<file path="config.mk">
export PLATFORM = asap7
export DESIGN_NAME = tape_arbiter
export DESIGN_NICKNAME = d
export VERILOG_FILES = /design/src/rtl/tape_arb_pkg.sv /design/src/rtl/tape_clear_seq.sv /design/src/rtl/tape_arbiter.sv
export SDC_FILE = /design/constraint.sdc
export NUM_CORES = 1
export LEC_CHECK = 0
export ABC_AREA = 0
export BUFFER_PORTS_ARGS = -buffer_cell BUFx4_ASAP7_75t_R
export CAP_MARGIN = 20
export CORE_AREA = 1 1 7.3 7.5
export CORNER = TC
export CTS_CLUSTER_SIZE = 20
export DETAILED_ROUTE_END_ITERATION = 8
export DIE_AREA = 0 0 8.3 8.5
export GPL_TIMING_DRIVEN = 0
export HOLD_SLACK_MARGIN = 6.0
export PLACE_DENSITY_LB_ADDON = 0.25
export SETUP_SLACK_MARGIN = 50.0
export SLEW_MARGIN = 20
export SYNTH_ARGS = -nofsm -noshare
export SYNTH_HDL_FRONTEND = slang
export SYNTH_SLANG_ARGS = --single-unit
</file>
<file path="constraint.sdc">
# times in ps, capacitances in fF
create_clock -name clk -period 250 [get_ports clk]
set_input_delay 12.5 -clock clk [delete_from_list [all_inputs] [get_ports clk]]
set_output_delay 12.5 -clock clk [all_outputs]
set_load 1 [all_outputs]
</file>
<file path="src/rtl/tape_arb_pkg.sv">
// Shared types and default widths for the tape RAM arbiter and cpu_core.
package tape_arb_pkg;

  localparam int TAPE_ADDR_W    = 12;
  localparam int TAPE_DATA_W    = 8;
  localparam int TAPE_DEPTH_DEF = 4096;

  typedef enum logic {
    S_ARB,
    S_CLEAR
  } arb_state_t;

  typedef enum logic [1:0] {
    G_NONE,
    G_CPU,
    G_VGA,
    G_CLR
  } gnt_src_t;

endpackage

</file>
<file path="src/rtl/tape_clear_seq.sv">
// Zero-fill address sequencer: walks clr_ptr from 0 to TAPE_DEPTH-1 after start,
// then pulses done for one cycle.
module tape_clear_seq
  import tape_arb_pkg::*;
#(
  parameter int ADDR_W     = TAPE_ADDR_W,
  parameter int TAPE_DEPTH = TAPE_DEPTH_DEF
) (
  input  logic              clk,
  input  logic              resetn,
  input  logic              start,
  output logic              active,
  output logic              last,
  output logic              done,
  output logic [ADDR_W-1:0] fill_addr
);

  localparam logic [ADDR_W-1:0] LAST_ADDR = ADDR_W'(TAPE_DEPTH - 1);

  logic [ADDR_W-1:0] clr_ptr;

  assign fill_addr = clr_ptr;
  assign last      = active && (clr_ptr == LAST_ADDR);

  // start is ignored while active so a re-request cannot restart the fill
  always_ff @(posedge clk) begin
    if (!resetn) begin
      active  <= 1'b0;
      done    <= 1'b0;
      clr_ptr <= '0;
    end else begin
      done <= 1'b0;
      if (active) begin
        if (clr_ptr == LAST_ADDR) begin
          active  <= 1'b0;
          done    <= 1'b1;
          clr_ptr <= '0;
        end else begin
          clr_ptr <= clr_ptr + ADDR_W'(1);
        end
      end else if (start) begin
        active  <= 1'b1;
        clr_ptr <= '0;
      end
    end
  end

endmodule

</file>
<file path="src/rtl/tape_arbiter.sv">
// Single-port tape RAM arbiter: CPU (r/w), VGA (read) and a zero-fill sequencer.
// Optional VGA starvation guard enabled by defining TAPE_ARB_STARVE_GUARD_EN.
module tape_arbiter
  import tape_arb_pkg::*;
#(
  parameter int ADDR_W       = TAPE_ADDR_W,
  parameter int TAPE_DEPTH   = TAPE_DEPTH_DEF,
  parameter int VGA_MAX_WAIT = 7
) (
  input  logic                   clk,
  input  logic                   resetn,
  input  logic                   clear_req,
  output logic                   clear_busy,
  output logic                   clear_done,
  input  logic                   cpu_req,
  input  logic                   cpu_we,
  input  logic [ADDR_W-1:0]      cpu_addr,
  input  logic [TAPE_DATA_W-1:0] cpu_wdata,
  output logic                   cpu_gnt,
  output logic                   cpu_rvalid,
  output logic [TAPE_DATA_W-1:0] cpu_rdata,
  input  logic                   vga_req,
  input  logic [ADDR_W-1:0]      vga_addr,
  output logic                   vga_gnt,
  output logic                   vga_rvalid,
  output logic [TAPE_DATA_W-1:0] vga_rdata,
  output logic [ADDR_W-1:0]      mem_addr,
  output logic                   mem_we,
  output logic [TAPE_DATA_W-1:0] mem_wdata,
  input  logic [TAPE_DATA_W-1:0] mem_rdata
);

  if (TAPE_DEPTH < 1 || TAPE_DEPTH > 2 ** ADDR_W) begin : g_bad_depth
    $error("tape_arbiter: TAPE_DEPTH must be in 1..2**ADDR_W");
  end
  if (VGA_MAX_WAIT < 1) begin : g_bad_wait
    $error("tape_arbiter: VGA_MAX_WAIT must be >= 1");
  end

  arb_state_t        state, state_nxt;
  gnt_src_t          src;
  logic              clear_start;
  logic              fill_active;
  logic              fill_last;
  logic              vga_force;
  logic [ADDR_W-1:0] fill_addr;

  assign clear_start = (state == S_ARB) && clear_req;
  assign clear_busy  = fill_active;

  tape_clear_seq #(
    .ADDR_W     (ADDR_W),
    .TAPE_DEPTH (TAPE_DEPTH)
  ) u_clear_seq (
    .clk       (clk),
    .resetn    (resetn),
    .start     (clear_start),
    .active    (fill_active),
    .last      (fill_last),
    .done      (clear_done),
    .fill_addr (fill_addr)
  );

`ifdef TAPE_ARB_STARVE_GUARD_EN
  localparam int                WAIT_W   = $clog2(VGA_MAX_WAIT + 1);
  localparam logic [WAIT_W-1:0] WAIT_MAX = WAIT_W'(VGA_MAX_WAIT);

  logic [WAIT_W-1:0] wait_cnt;

  assign vga_force = vga_req && (wait_cnt == WAIT_MAX);

  always_ff @(posedge clk) begin
    if (!resetn) begin
      wait_cnt <= '0;
    end else if (clear_start || !vga_req || vga_gnt) begin
      wait_cnt <= '0;
    end else if (state == S_ARB && wait_cnt != WAIT_MAX) begin
      wait_cnt <= wait_cnt + WAIT_W'(1);
    end
  end
`else
  assign vga_force = 1'b0;
`endif

  always_ff @(posedge clk) begin
    if (!resetn) begin
      state      <= S_ARB;
      cpu_rvalid <= 1'b0;
      vga_rvalid <= 1'b0;
    end else begin
      state      <= state_nxt;
      cpu_rvalid <= cpu_gnt && !cpu_we;
      vga_rvalid <= vga_gnt;
    end
  end

  // The cycle that samples clear_req still arbitrates normally.
  always_comb begin
    state_nxt = state;
    src       = G_NONE;
    case (state)
      S_ARB: begin
        if (vga_force)    src = G_VGA;
        else if (cpu_req) src = G_CPU;
        else if (vga_req) src = G_VGA;
        if (clear_req) state_nxt = S_CLEAR;
      end
      S_CLEAR: begin
        src = G_CLR;
        if (fill_last) state_nxt = S_ARB;
      end
      default: state_nxt = S_ARB;
    endcase
    if (!resetn) src = G_NONE;
  end

  always_comb begin
    cpu_gnt   = 1'b0;
    vga_gnt   = 1'b0;
    mem_we    = 1'b0;
    mem_addr  = '0;
    mem_wdata = '0;
    case (src)
      G_CPU: begin
        cpu_gnt   = 1'b1;
        mem_we    = cpu_we;
        mem_addr  = cpu_addr;
        mem_wdata = cpu_wdata;
      end
      G_VGA: begin
        vga_gnt   = 1'b1;
        mem_addr  = vga_addr;
        mem_wdata = cpu_wdata;
      end
      G_CLR: begin
        mem_we    = 1'b1;
        mem_addr  = fill_addr;
      end
      default: ;
    endcase
  end

  assign cpu_rdata = mem_rdata;
  assign vga_rdata = mem_rdata;

endmodule

</file>
==> results.md, run 1 <==
- Die Span Y: 8.50 um
- Critical path capture point type: primary output
- Starting density of the core: 41.8%
- Critical Path AT: 243 ps
- Synth-to-layout area growth: 88.6%
- Die X: 8.30 um
- DRC Markers: 0
- Num CTS Buffers: 3
- H-tree depth: 1
- Clk Tree Root Cell: BUFx2
- I/O Pins: 89
- Critical Path Fanout Max: 6
- First-pass GRT wire length: 860 um
- Period minus WS final: 255 ps
- Remaining antenna violation count: 0
- Mapped Cells: 141
- Worst Skew: 3.29 ps
- Worst Hold Endpoint: state
- Outcome: finished, violations left
- PortBufs: 80
- Max-slew violations: 0
- CP startpoint kind: register
- Die ar.: 70.6 um2
- Final worst path period share: 102%
- Async SR Flop Fraction: 0%
- Post-route cell area: 30.6 um2
- Clock transition at path regs: 29 ps
- Critical Path Start: state
- Worst hold path depth: 3
- Share of post-route cells with drive strength above 1: 69.4%
- DR WL/cell: 1.94 um
- Commonest non-fill, non-tap cells in the layout: BUFx4 (57), BUFx6f (33), BUFx2 (25)
- Yosys warns: 1
- Worst EP required: 238 ps
- M3 Routed Length: 283 um
- Max Buffers Root-to-Sink: 2
- Final worst slack: -5.36 ps
- M2 wire length: 183 um
- Final wirelength: 578 um
- CTS Sinks: 17
- Final cell count without fillers: 298
- Post-Syn Nets: 187
- Gpl congestion: 0.561
- Cell row count: 23
- Worst Max-Slew Pin Slew: 46.7 ps
- Grt ovf: 0
- Power Density: 7200 mW/mm2
- Primary FF master, synth: DFFHQNx1
- Placed Area: 25.7 um2
- Number of global-route vias before repair: 1775
- VDD IR max: 0.00324 V
- DRT iter0 DRCs: 12
- WL M4: 72 um
- Failing checks: negative setup slack
- Post-DP HPWL: 404 um
- Largest net degree at the start of global routing: 11
- Origin of the worst min-delay path: clear_req
- WS Path Type: register to primary output
- Simple-gate share of the synthesized area: 27.2%
- CORE AREA: 38.9 um2
- Final Hold Fails: 0
- HP Class: input port to register
- Complex-gate fraction of the synthesized area: 25.0%
- Commonest non-fill, non-tap cell in the layout: BUFx4
- Syn Area/Cell: 0.115 um2
- Via/cell ratio: 6.07
- R2R Path End: u_clear_seq.fill_addr[7]
- Max-Cap Viols: 0
- Synth area leaders: DFFHQNx1 (31%), AO222x2 (13%), BUFx2 (9.4%)
- Worst relative slew slack: 85.4%
- Worst-Skew Late Latency: 45 ps
- Post-synthesis adder-cell area fraction: 0%
- Leakage power: 0.0368 uW
- Detailed Routing Iterations Pass 1: 3
- Reg2reg setup slack: 17 ps
- DR vias: 1808
- Fmax: 3.92 GHz
- CTS tree: done
- Synth unique cells: 22
- Nets: 299
- Synth top area share: 30.5%
- Yosys top cell by area: DFFHQNx1
- Post-synthesis sequential area ratio: 30.5%
- RR Startpoint: u_clear_seq.active
- Worst hold slack: 9.14 ps
- XOR/XNOR Fraction of Synth Area: 0.987%
- R2R depth: 4
- GR Util All Layers: 9.98%
- RSZ-0062 raised after global routing: yes
- Post-Synthesis Cell Area: 16.2 um2
- Inserted Diodes: 0
- Final setup violating endpoints: 9
- Placed Cells: 267
- Largest family of logic cells by synthesized area: simple AND/OR/NAND/NOR gates
- Yosys reg bits: 17
## kinds of logic (layout without fill, tap and decap cells)
family / count (synthesis) / after routing
simple gates: 48 / 48
buf+inv: 44 / 155
flops: 17 / 17
compound gates: 31 / 31
xor+xnor: 1 / 1
## worst max-delay path by stage
stage / endpoint / slack, ps
floorplan: u_clear_seq.fill_addr[7] / 22
global placement: mem_addr[2] / 13
detailed placement: mem_addr[2] / 11
CTS: mem_addr[9] / -5
global route: mem_addr[4] / -12
finish: mem_addr[9] / -5
## critical path, cell delays in order, from the launching register on
cell and delay (ps):
DFFHQNx1 62, BUFx6f 24, AND3x4 28, BUFx6f 21
AO222x2 43, BUFx6f 18
## layer usage
metal / part of all wire, % / vias to the layer above / global-route usage [%]
M4: 12 / 42 / 4.05
M7: 0 / - / 0
M6: 0 / 0 / 0
M1: - / 705 / -
M3: 49 / 155 / 21.8
M5: 6.7 / 0 / 4.80
M2: 32 / 906 / 17.9
## sequential cells by signal (all words and copies together) (netlist names)
register	count
u_clear_seq.fill_addr	12
cpu_rvalid	1
state	1
u_clear_seq.active	1
u_clear_seq.done	1
vga_rvalid	1
## Yosys cell counts, types with 2 or more instances
cell type	count
OA211x2	3
AND3x1	11
BUFx2	21
AND2x2	13
AND4x1	3
NOR2x1	5
NAND2x1	2
DFFHQNx1	17
OAI21x1	2
AO21x1	6
AOI21x1	2
OR2x2	3
AO222x2	12
OA21x2	6
OR5x1	3
OR3x1	6
INVx1	21
## where the power goes
group	switching (uW)	total [uW]	internal (uW)
Clock	25.0	41.4	16.3
Combinational	31.1	95.1	64.0
Sequential	1.55	84.0	82.4
Total	57.7	220	163
## stage by stage
| stage | total power, uW | utilization (%) | setup TNS [ps] | setup WS, ps |
|---|---|---|---|---|
| 3_3_place_gp | 158 | 66.2 | 0 | 13.3 |
| 3_5_place_dp | 159 | 66.2 | 0 | 11.1 |
| 5_1_grt | 226 | 78.7 | -104 | -12.3 |
| 4_1_cts | 218 | 77.1 | -38.0 | -4.55 |
| 2_1_floorplan | 119 | - | 0 | 21.7 |
| 6_report | 220 | 78.7 | -42.9 | -5.36 |
## final cells by class
cell class                      count  area [um2]
Fill cell                         158        8.27
Sequential cell                    17        4.96
Inverter                           22       0.977
Multi-Input combinational cell     80        9.30
Clock buffer                        4       0.292
Tap cell                           46        1.34
Buffer                             22        1.97
Timing Repair Buffer              107        11.8
## what timing repair did
item                       4_1_cts  5_1_grt
hold endpoints to repair         2        0
setup buffers                   16        5
cloned                           2        1
pin swaps                       23       24
resized for setup               73        5
hold buffers                     3        0
setup endpoints to repair       36       35
(Power assumes the default switching activity.)
==> inputs of run 2 (changes only) <==
ABC_AREA = 1   (was 0)
CORE_AREA = 1 1 7.7 7.9   (was 1 1 7.3 7.5)
DIE_AREA = 0 0 8.7 8.9   (was 0 0 8.3 8.5)
PLACE_DENSITY = 0.8   (was unset)
PLACE_DENSITY_LB_ADDON = unset   (was 0.25)
==> run 2 against run 1 <==
Compared with the run above:
- synthesized area up 22%
- critical path type unchanged
- the flow still finishes with violations (negative setup slack)
- clock skew increased by 0.32 ps
- maximum frequency is 5.0% lower
- design area increased by 12%
- combinational power up 10%
- synthesized cell count increased by 18%
- clock power rose by 1%
- sequential power up 2%
- flip-flop and latch count stayed put
==> results.md, run 2 <==
- Outcome: finished, violations left (unchanged)
- Failing checks: negative setup slack (unchanged)
- Number of global-route vias before repair: 1804 (was 1775)
- Largest net degree at the start of global routing: 11 (unchanged)
- Final wirelength: 548 um (was 578 um)
- R2R Path End: u_clear_seq.fill_addr[9] (was u_clear_seq.fill_addr[7])
- Syn Area/Cell: 0.118 um2 (was 0.115 um2)
- Gpl congestion: 0.509 (was 0.561)
- I/O Pins: 89 (unchanged)
- DRT iter0 DRCs: 24 (was 12)
- Primary FF master, synth: DFFHQNx1 (unchanged)
- Synth area leaders: DFFHQNx1 (25%), AO22x1 (7.3%), OA21x2 (7.2%) (was DFFHQNx1 (31%), AO222x2 (13%), BUFx2 (9.4%))
- CP startpoint kind: register (unchanged)
- Inserted Diodes: 0 (unchanged)
- Grt ovf: 0 (unchanged)
- GR Util All Layers: 8.30% (was 9.98%)
- HP Class: input port to register (unchanged)
- Origin of the worst min-delay path: cpu_we (was clear_req)
- Die ar.: 77.4 um2 (was 70.6 um2)
- Yosys top cell by area: DFFHQNx1 (unchanged)
- DR WL/cell: 1.65 um (was 1.94 um)
- Commonest cells in the netlist: INVx1 (19), DFFHQNx1 (17), BUFx2 (16) (was BUFx2 (21), INVx1 (21), DFFHQNx1 (17))
- Synth-to-layout area growth: 73.3% (was 88.6%)
- Final Hold Fails: 0 (unchanged)
- Worst EP required: 238 ps (about the same)
- Worst path most repeated cell: BUFx6f (unchanged)
- Max reg flops: 12 (unchanged)
- Post-synthesis sequential area ratio: 25.1% (was 30.5%)
- Post-Synthesis Cell Area: 19.8 um2 (was 16.2 um2)
- Post-route cell area: 34.3 um2 (was 30.6 um2)
- PortBufs: 80 (unchanged)
- Commonest non-fill, non-tap cells in the layout: BUFx4 (58), BUFx6f (30), BUFx2 (24) (was BUFx4 (57), BUFx6f (33), BUFx2 (25))
- Async SR Flop Fraction: 0% (unchanged)
- Fmax: 3.72 GHz (was 3.92 GHz)
- Synth unique cells: 31 (was 22)
- DR vias: 1896 (was 1808)
- Cell row count: 25 (was 23)
- VDD IR max: 0.00202 V (was 0.00324 V)
- Final setup violating endpoints: 21 (was 9)
- Mapped Cells: 167 (was 141)
- Critical Path Fanout Max: 10 (was 6)
- Worst relative slew slack: 80.0% (was 85.4%)
- H-tree depth: 1 (unchanged)
- Slowest cell on crit path: DFFHQNx2 (was DFFHQNx1)
- Period minus WS final: 269 ps (was 255 ps)
- Leakage power: 0.0390 uW (was 0.0368 uW)
- Worst-Skew Late Latency: 45 ps (about the same)
- Reg2reg setup slack: 23 ps (was 17 ps)
- Starting density of the core: 44.1% (was 41.8%)
- Worst Hold Endpoint: cpu_rvalid (was state)
- Synth top area share: 25.1% (was 30.5%)
- Die X: 8.70 um (was 8.30 um)
- Worst Skew: 3.61 ps (was 3.29 ps)
- Share of post-route cells with drive strength above 1: 69.9% (was 69.4%)
- Die Span Y: 8.90 um (was 8.50 um)
- Final worst path period share: 108% (was 102%)
- Final worst slack: -18.8 ps (was -5.36 ps)
- Yosys warns: 1 (unchanged)
- Crit path largest cell delay: 67 ps (was 62 ps)
- Worst Max-Slew Pin Slew: 64.0 ps (was 46.7 ps)
- Yosys reg bits: 17 (unchanged)
- DRC Markers: 0 (unchanged)
- Max-Cap Viols: 0 (unchanged)
- Commonest non-fill, non-tap cell in the layout: BUFx4 (unchanged)
- R2R depth: 8 (was 4)
- First-pass GRT wire length: 821 um (was 860 um)
- Post-DP HPWL: 403 um (was 404 um)
- Clock transition at path regs: 31 ps (was 29 ps)
- Clk Tree Root Cell: BUFx2 (unchanged)
- Max-slew violations: 0 (unchanged)
- Critical Path AT: 256 ps (was 243 ps)
- Power Density: 6770 mW/mm2 (was 7200 mW/mm2)
- Pre-CTS worst setup slack: 15.6 ps (was 11.1 ps)
- Remaining antenna violation count: 0 (unchanged)
- CTS tree: done (unchanged)
- Critical path cell sequence: BUFx3, AND3x2, BUFx6f, BUFx6f, OA21x2, BUFx6f (was BUFx6f, AND3x4, BUFx6f, AO222x2, BUFx6f)
- Placed Area: 29.4 um2 (was 25.7 um2)
- Fillers: 216 (was 158)
- CTS Sinks: 17 (unchanged)
- Max Buffers Root-to-Sink: 2 (unchanged)
- Post-Route Utilization: 76.5% (was 78.7%)
- CORE AREA: 44.8 um2 (was 38.9 um2)
- Num CTS Buffers: 3 (unchanged)
- Via/cell ratio: 5.71 (was 6.07)
- Critical path capture point type: primary output (unchanged)
- Detailed Routing Iterations Pass 1: 2 (was 3)
- RR Startpoint: state (was u_clear_seq.active)
- Nets: 329 (was 299)
- Count leader, synth: INVx1
- Worst hold path depth: 4 (was 3)
- Post-Syn Nets: 213 (was 187)
- RSZ-0062 raised after global routing: yes (unchanged)
- Setup TNS: -342 ps (was -42.9 ps)
- WS Path Type: register to primary output (unchanged)
run 2: changes by cell type in the layout (fill, tap and decap cells not counted), moves of 5 or more:
cell and change:
AND2x4 -8, AND3x1 -8, AO21x2 +8, AO222x2 -12, AO22x1 +6, AO22x2 +5
BUFx4f +6, NAND2x2 +7, NOR2x2 +9, OA21x2 +8
run 2: through the flow:
stage	instances	power, uW	hold WS, ps
floorplan	167	128	19.5
global placement	297	167	50.8
detailed placement	297	167	51.3
CTS	320	226	12.9
global route	332	239	11.4
finish	332	232	13.2
run 2: routing by layer:
layer	track usage, %	vias to the layer above	routed length, um
M3	15.8	126	245
M4	3.01	35	55
M6	0	0	0
M2	17.9	971	219
M1	-	764	-
M5	3.63	0	29
M7	0	-	0
run 2: cell families (layout without fill, tap and decap cells):
logic type,count (synthesis),count (layout),share of synthesized area [%]
AO/OA/AOI/OAI,52,52,28.8
AND/OR/NAND/NOR,51,51,29.6
buffers and inverters,47,162,16.6
flip-flops,17,17,25.1
run 2: worst max-delay path, delay by kind of cell (launching register included):
family | cells | cell delay, ps
buffers and inverters | 4 | 80
flip-flops | 1 | 67
AND/OR/NAND/NOR | 1 | 36
AO/OA/AOI/OAI | 1 | 25
run 2: worst max-delay path by stage:
| stage | from | endpoint | slack (ps) | cells after the start |
|---|---|---|---|---|
| floorplan | u_clear_seq.fill_addr[0] | u_clear_seq.fill_addr[8] | 43 | 6 |
| global placement | state | mem_addr[7] | 18 | 7 |
| detailed placement | state | mem_addr[3] | 16 | 7 |
| CTS | state | mem_addr[9] | -19 | 6 |
| global route | state | mem_wdata[0] | -27 | 6 |
| finish | state | mem_wdata[0] | -19 | 6 |
run 2: area by class of cell:
cell class	instances	area [um2]	area share, %
Clock buffer	4	0.292	0.850
Tap cell	50	1.46	4.25
Multi-Input combinational cell	103	12.0	34.9
Inverter	24	1.18	3.44
Sequential cell	17	4.97	14.5
Timing Repair Buffer	111	12.1	35.4
Buffer	23	2.27	6.63
run 2: repair_timing:
action	4_1_cts	5_1_grt
hold buffers	4	0
hold endpoints to repair	3	0
resized for setup	54	13
pin swaps	18	15
setup buffers	11	12
gates cloned	4	0
setup endpoints to repair	37	39
run 2: power by group:
| part | internal (uW) | switching (uW) |
|---|---|---|
| combinational | 68.5 | 36.2 |
| sequential | 82.7 | 2.71 |
| clock | 16.4 | 25.6 |
| total | 168 | 64.6 |
==> inputs of run 3 (changes only) <==
CORE_AREA = 1 1 7.8 8   (was 1 1 7.7 7.9)
DIE_AREA = 0 0 8.8 9   (was 0 0 8.7 8.9)
PLACE_DENSITY = 0.78   (was 0.8)
==> run 3 against run 2 <==
Compared with the run above:
- the flow still finishes with violations (negative setup slack)
- highest routed layer unchanged
- critical endpoint is now mem_addr[5]
- non-clock buffer count shrank 6
- worst hold slack improved by 0.65 ps
- setup slack better by 3.3 ps
- via count shrank 4.2%
- final cell count fell by 1.8%
- combinational power is essentially flat
- global-route usage increased by 0.057 points
- wire length fell by 3.6%
- flip-flop and latch count is the same
==> results.md, run 3 (synthesis gave the netlist of run 2 again) <==
- Max-Cap Viols: 0 (unchanged)
- M2 wire length: 209 um (was 219 um)
- RR Startpoint: u_clear_seq.fill_addr[0] (was state)
- VDD IR max: 0.00191 V (was 0.00202 V)
- GR Util All Layers: 8.35% (was 8.30%)
- Leakage power: 0.0364 uW (was 0.0390 uW)
- Starting density of the core: 43.4% (was 44.1%)
- Critical Path Fanout Max: 5 (was 10)
- Synth-to-layout area growth: 67.9% (was 73.3%)
- Gpl congestion: 0.502 (was 0.509)
- Commonest non-fill, non-tap cells in the layout: BUFx4 (58), BUFx6f (26), BUFx2 (25) (was BUFx4 (58), BUFx6f (30), BUFx2 (24))
- Detailed Routing Iterations Pass 1: 2 (unchanged)
- Origin of the worst min-delay path: cpu_we (unchanged)
- RSZ-0062 raised after global routing: yes (unchanged)
- Post-DP HPWL: 407 um (was 403 um)
- CP Depth: 6 (unchanged)
- Share of post-route cells with drive strength above 1: 66.3% (was 69.9%)
- Overall power: 229 uW (was 232 uW)
- Failing checks: negative setup slack (unchanged)
- Outcome: finished, violations left (unchanged)
- Worst Max-Slew Pin Slew: 49.9 ps (was 64.0 ps)
- Die X: 8.80 um (was 8.70 um)
- Placed Cells: 297 (unchanged)
- Grt ovf: 0 (unchanged)
- R2R depth: 6 (was 8)
- CTS tree: done (unchanged)
- Final setup violating endpoints: 20 (was 21)
- Final wirelength: 528 um (was 548 um)
- Final worst slack: -15.5 ps (was -18.8 ps)
- CP startpoint kind: register (unchanged)
- Fmax: 3.77 GHz (was 3.72 GHz)
- Final Hold Fails: 0 (unchanged)
- Max-slew violations: 0 (unchanged)
- Final worst path period share: 106% (was 108%)
- Critical Path Start: state (unchanged)
- Num CTS Buffers: 3 (unchanged)
- Worst path most repeated cell: BUFx6f (unchanged)
- Final cell count without fillers: 326 (was 332)
- I/O Pins: 89 (unchanged)
- Power Density: 6880 mW/mm2 (was 6770 mW/mm2)
- DRT iter0 DRCs: 24 (unchanged)
- Cell row count: 25 (unchanged)
- Max Buffers Root-to-Sink: 2 (unchanged)
- Crit path largest cell delay: 70 ps (was 67 ps)
- Clock transition at path regs: 31 ps (about the same)
- Slowest cell on crit path: DFFHQNx2 (unchanged)
- Reg2reg setup slack: 33 ps (was 23 ps)
- Top Family by Delay on Critical Path: flip-flops (was buffers and inverters)
- PortBufs: 80 (unchanged)
- M3 Routed Length: 221 um (was 245 um)
- CORE AREA: 45.6 um2 (was 44.8 um2)
- Worst relative slew slack: 84.4% (was 80.0%)
- CTS Sinks: 17 (unchanged)
- Inserted Diodes: 0 (unchanged)
- HP Class: input port to register (unchanged)
- DR vias: 1817 (was 1896)
- Nets: 323 (was 329)
- Commonest non-fill, non-tap cell in the layout: BUFx4 (unchanged)
- R2R Path End: u_clear_seq.fill_addr[9] (unchanged)
- WL M4: 57 um (was 55 um)
- DR WL/cell: 1.62 um (was 1.65 um)
- First-pass GRT wire length: 826 um (was 821 um)
- Via/cell ratio: 5.57 (was 5.71)
- WS Path Type: register to primary output (unchanged)
- Critical path cell sequence: BUFx6f, AND3x2, BUFx6f, AO22x1, AO21x2, BUFx6f (was BUFx3, AND3x2, BUFx6f, BUFx6f, OA21x2, BUFx6f)
- Largest net degree at the start of global routing: 11 (unchanged)
- Worst EP required: 238 ps (about the same)
- Worst Skew: 3.41 ps (was 3.61 ps)
- Worst Path Buf+Inv: 3 (was 4)
- Number of global-route vias before repair: 1782 (was 1804)
- Die Span Y: 9 um (was 8.90 um)
- DRC Markers: 0 (unchanged)
- Max reg flops: 12 (unchanged)
- Die ar.: 79.2 um2 (was 77.4 um2)
- Worst-Skew Late Latency: 45 ps (about the same)
- H-tree depth: 1 (unchanged)
- Critical Path AT: 253 ps (was 256 ps)
- Critical path capture point type: primary output (unchanged)
- CP Capture Point: mem_addr[5] (was mem_wdata[0])
- Period minus WS final: 265 ps (was 269 ps)
- Setup TNS: -268 ps (was -342 ps)
- Remaining antenna violation count: 0 (unchanged)
- Clk Tree Root Cell: BUFx2 (unchanged)
-- run 3: cell types whose count changed in the layout (fill, tap and decap cells not counted), sizes merged --
cell	previous run	this run
BUF	138	132
-- run 3: where the power goes --
group / internal, uW / switching, uW
combinational: 66.4 / 35.1
clock: 16.3 / 26.0
sequential: 82.7 / 2.20
total: 165 / 63.3
-- run 3: worst min path at each step --
| stage | endpoint | slack [ps] | depth (start not counted) |
|---|---|---|---|
| 2_1_floorplan | state | 20 | 2 |
| 3_3_place_gp | state | 51 | 3 |
| 3_5_place_dp | state | 51 | 3 |
| 4_1_cts | u_clear_seq.fill_addr[10] | 13 | 3 |
| 5_1_grt | u_clear_seq.fill_addr[10] | 11 | 3 |
| 6_report | cpu_rvalid | 14 | 4 |
-- run 3: worst reg2reg max path, stage by stage, from the launching register on --
cell and delay [ps]:
DFFHQNx1 74, NOR2x2 32, NAND2x2 24, NOR2x2 23, NAND3x1 24, AOI21x1 18
NOR2x2 11
-- run 3: layer usage --
layer	vias up	global-route usage, %	share of wire, %
M1	752	-	-
M2	914	17.3	40
M3	112	15.7	42
M4	39	3.49	11
M5	0	4.61	7.4
M6	0	0	0
M7	-	0	0
-- run 3: what timing repair did --
item,CTS,global route
resized for setup,53,2
hold endpoints to repair,3,0
hold buffers,5,0
gates cloned,3,0
pin swaps,18,16
setup buffers,10,7
endpoints found under the setup margin,37,38
-- run 3: stage by stage --
step / worst slack, ps / util [%] / instance area [um2] / hold WS (ps)
after floorplan: 43.1 / - / 19.8 / 19.5
after global placement: 17.9 / 64.5 / 29.4 / 51.1
after detailed placement: 16.7 / 64.5 / 29.4 / 51.0
after CTS: -18.4 / 71.4 / 32.5 / 12.6
after global routing: -25.2 / 72.9 / 33.2 / 11.2
final: -15.5 / 72.9 / 33.2 / 13.8
-- run 3: cell type report --
| cell class | count | area [um2] |
|---|---|---|
| buffer | 23 | 2.22 |
| clock buffer | 4 | 0.292 |
| fill | 243 | 12.3 |
| inverter | 24 | 1.17 |
| multi-input combinational | 103 | 11.7 |
| sequential | 17 | 4.97 |
| tap | 50 | 1.46 |
| timing repair buffer | 105 | 11.4 |
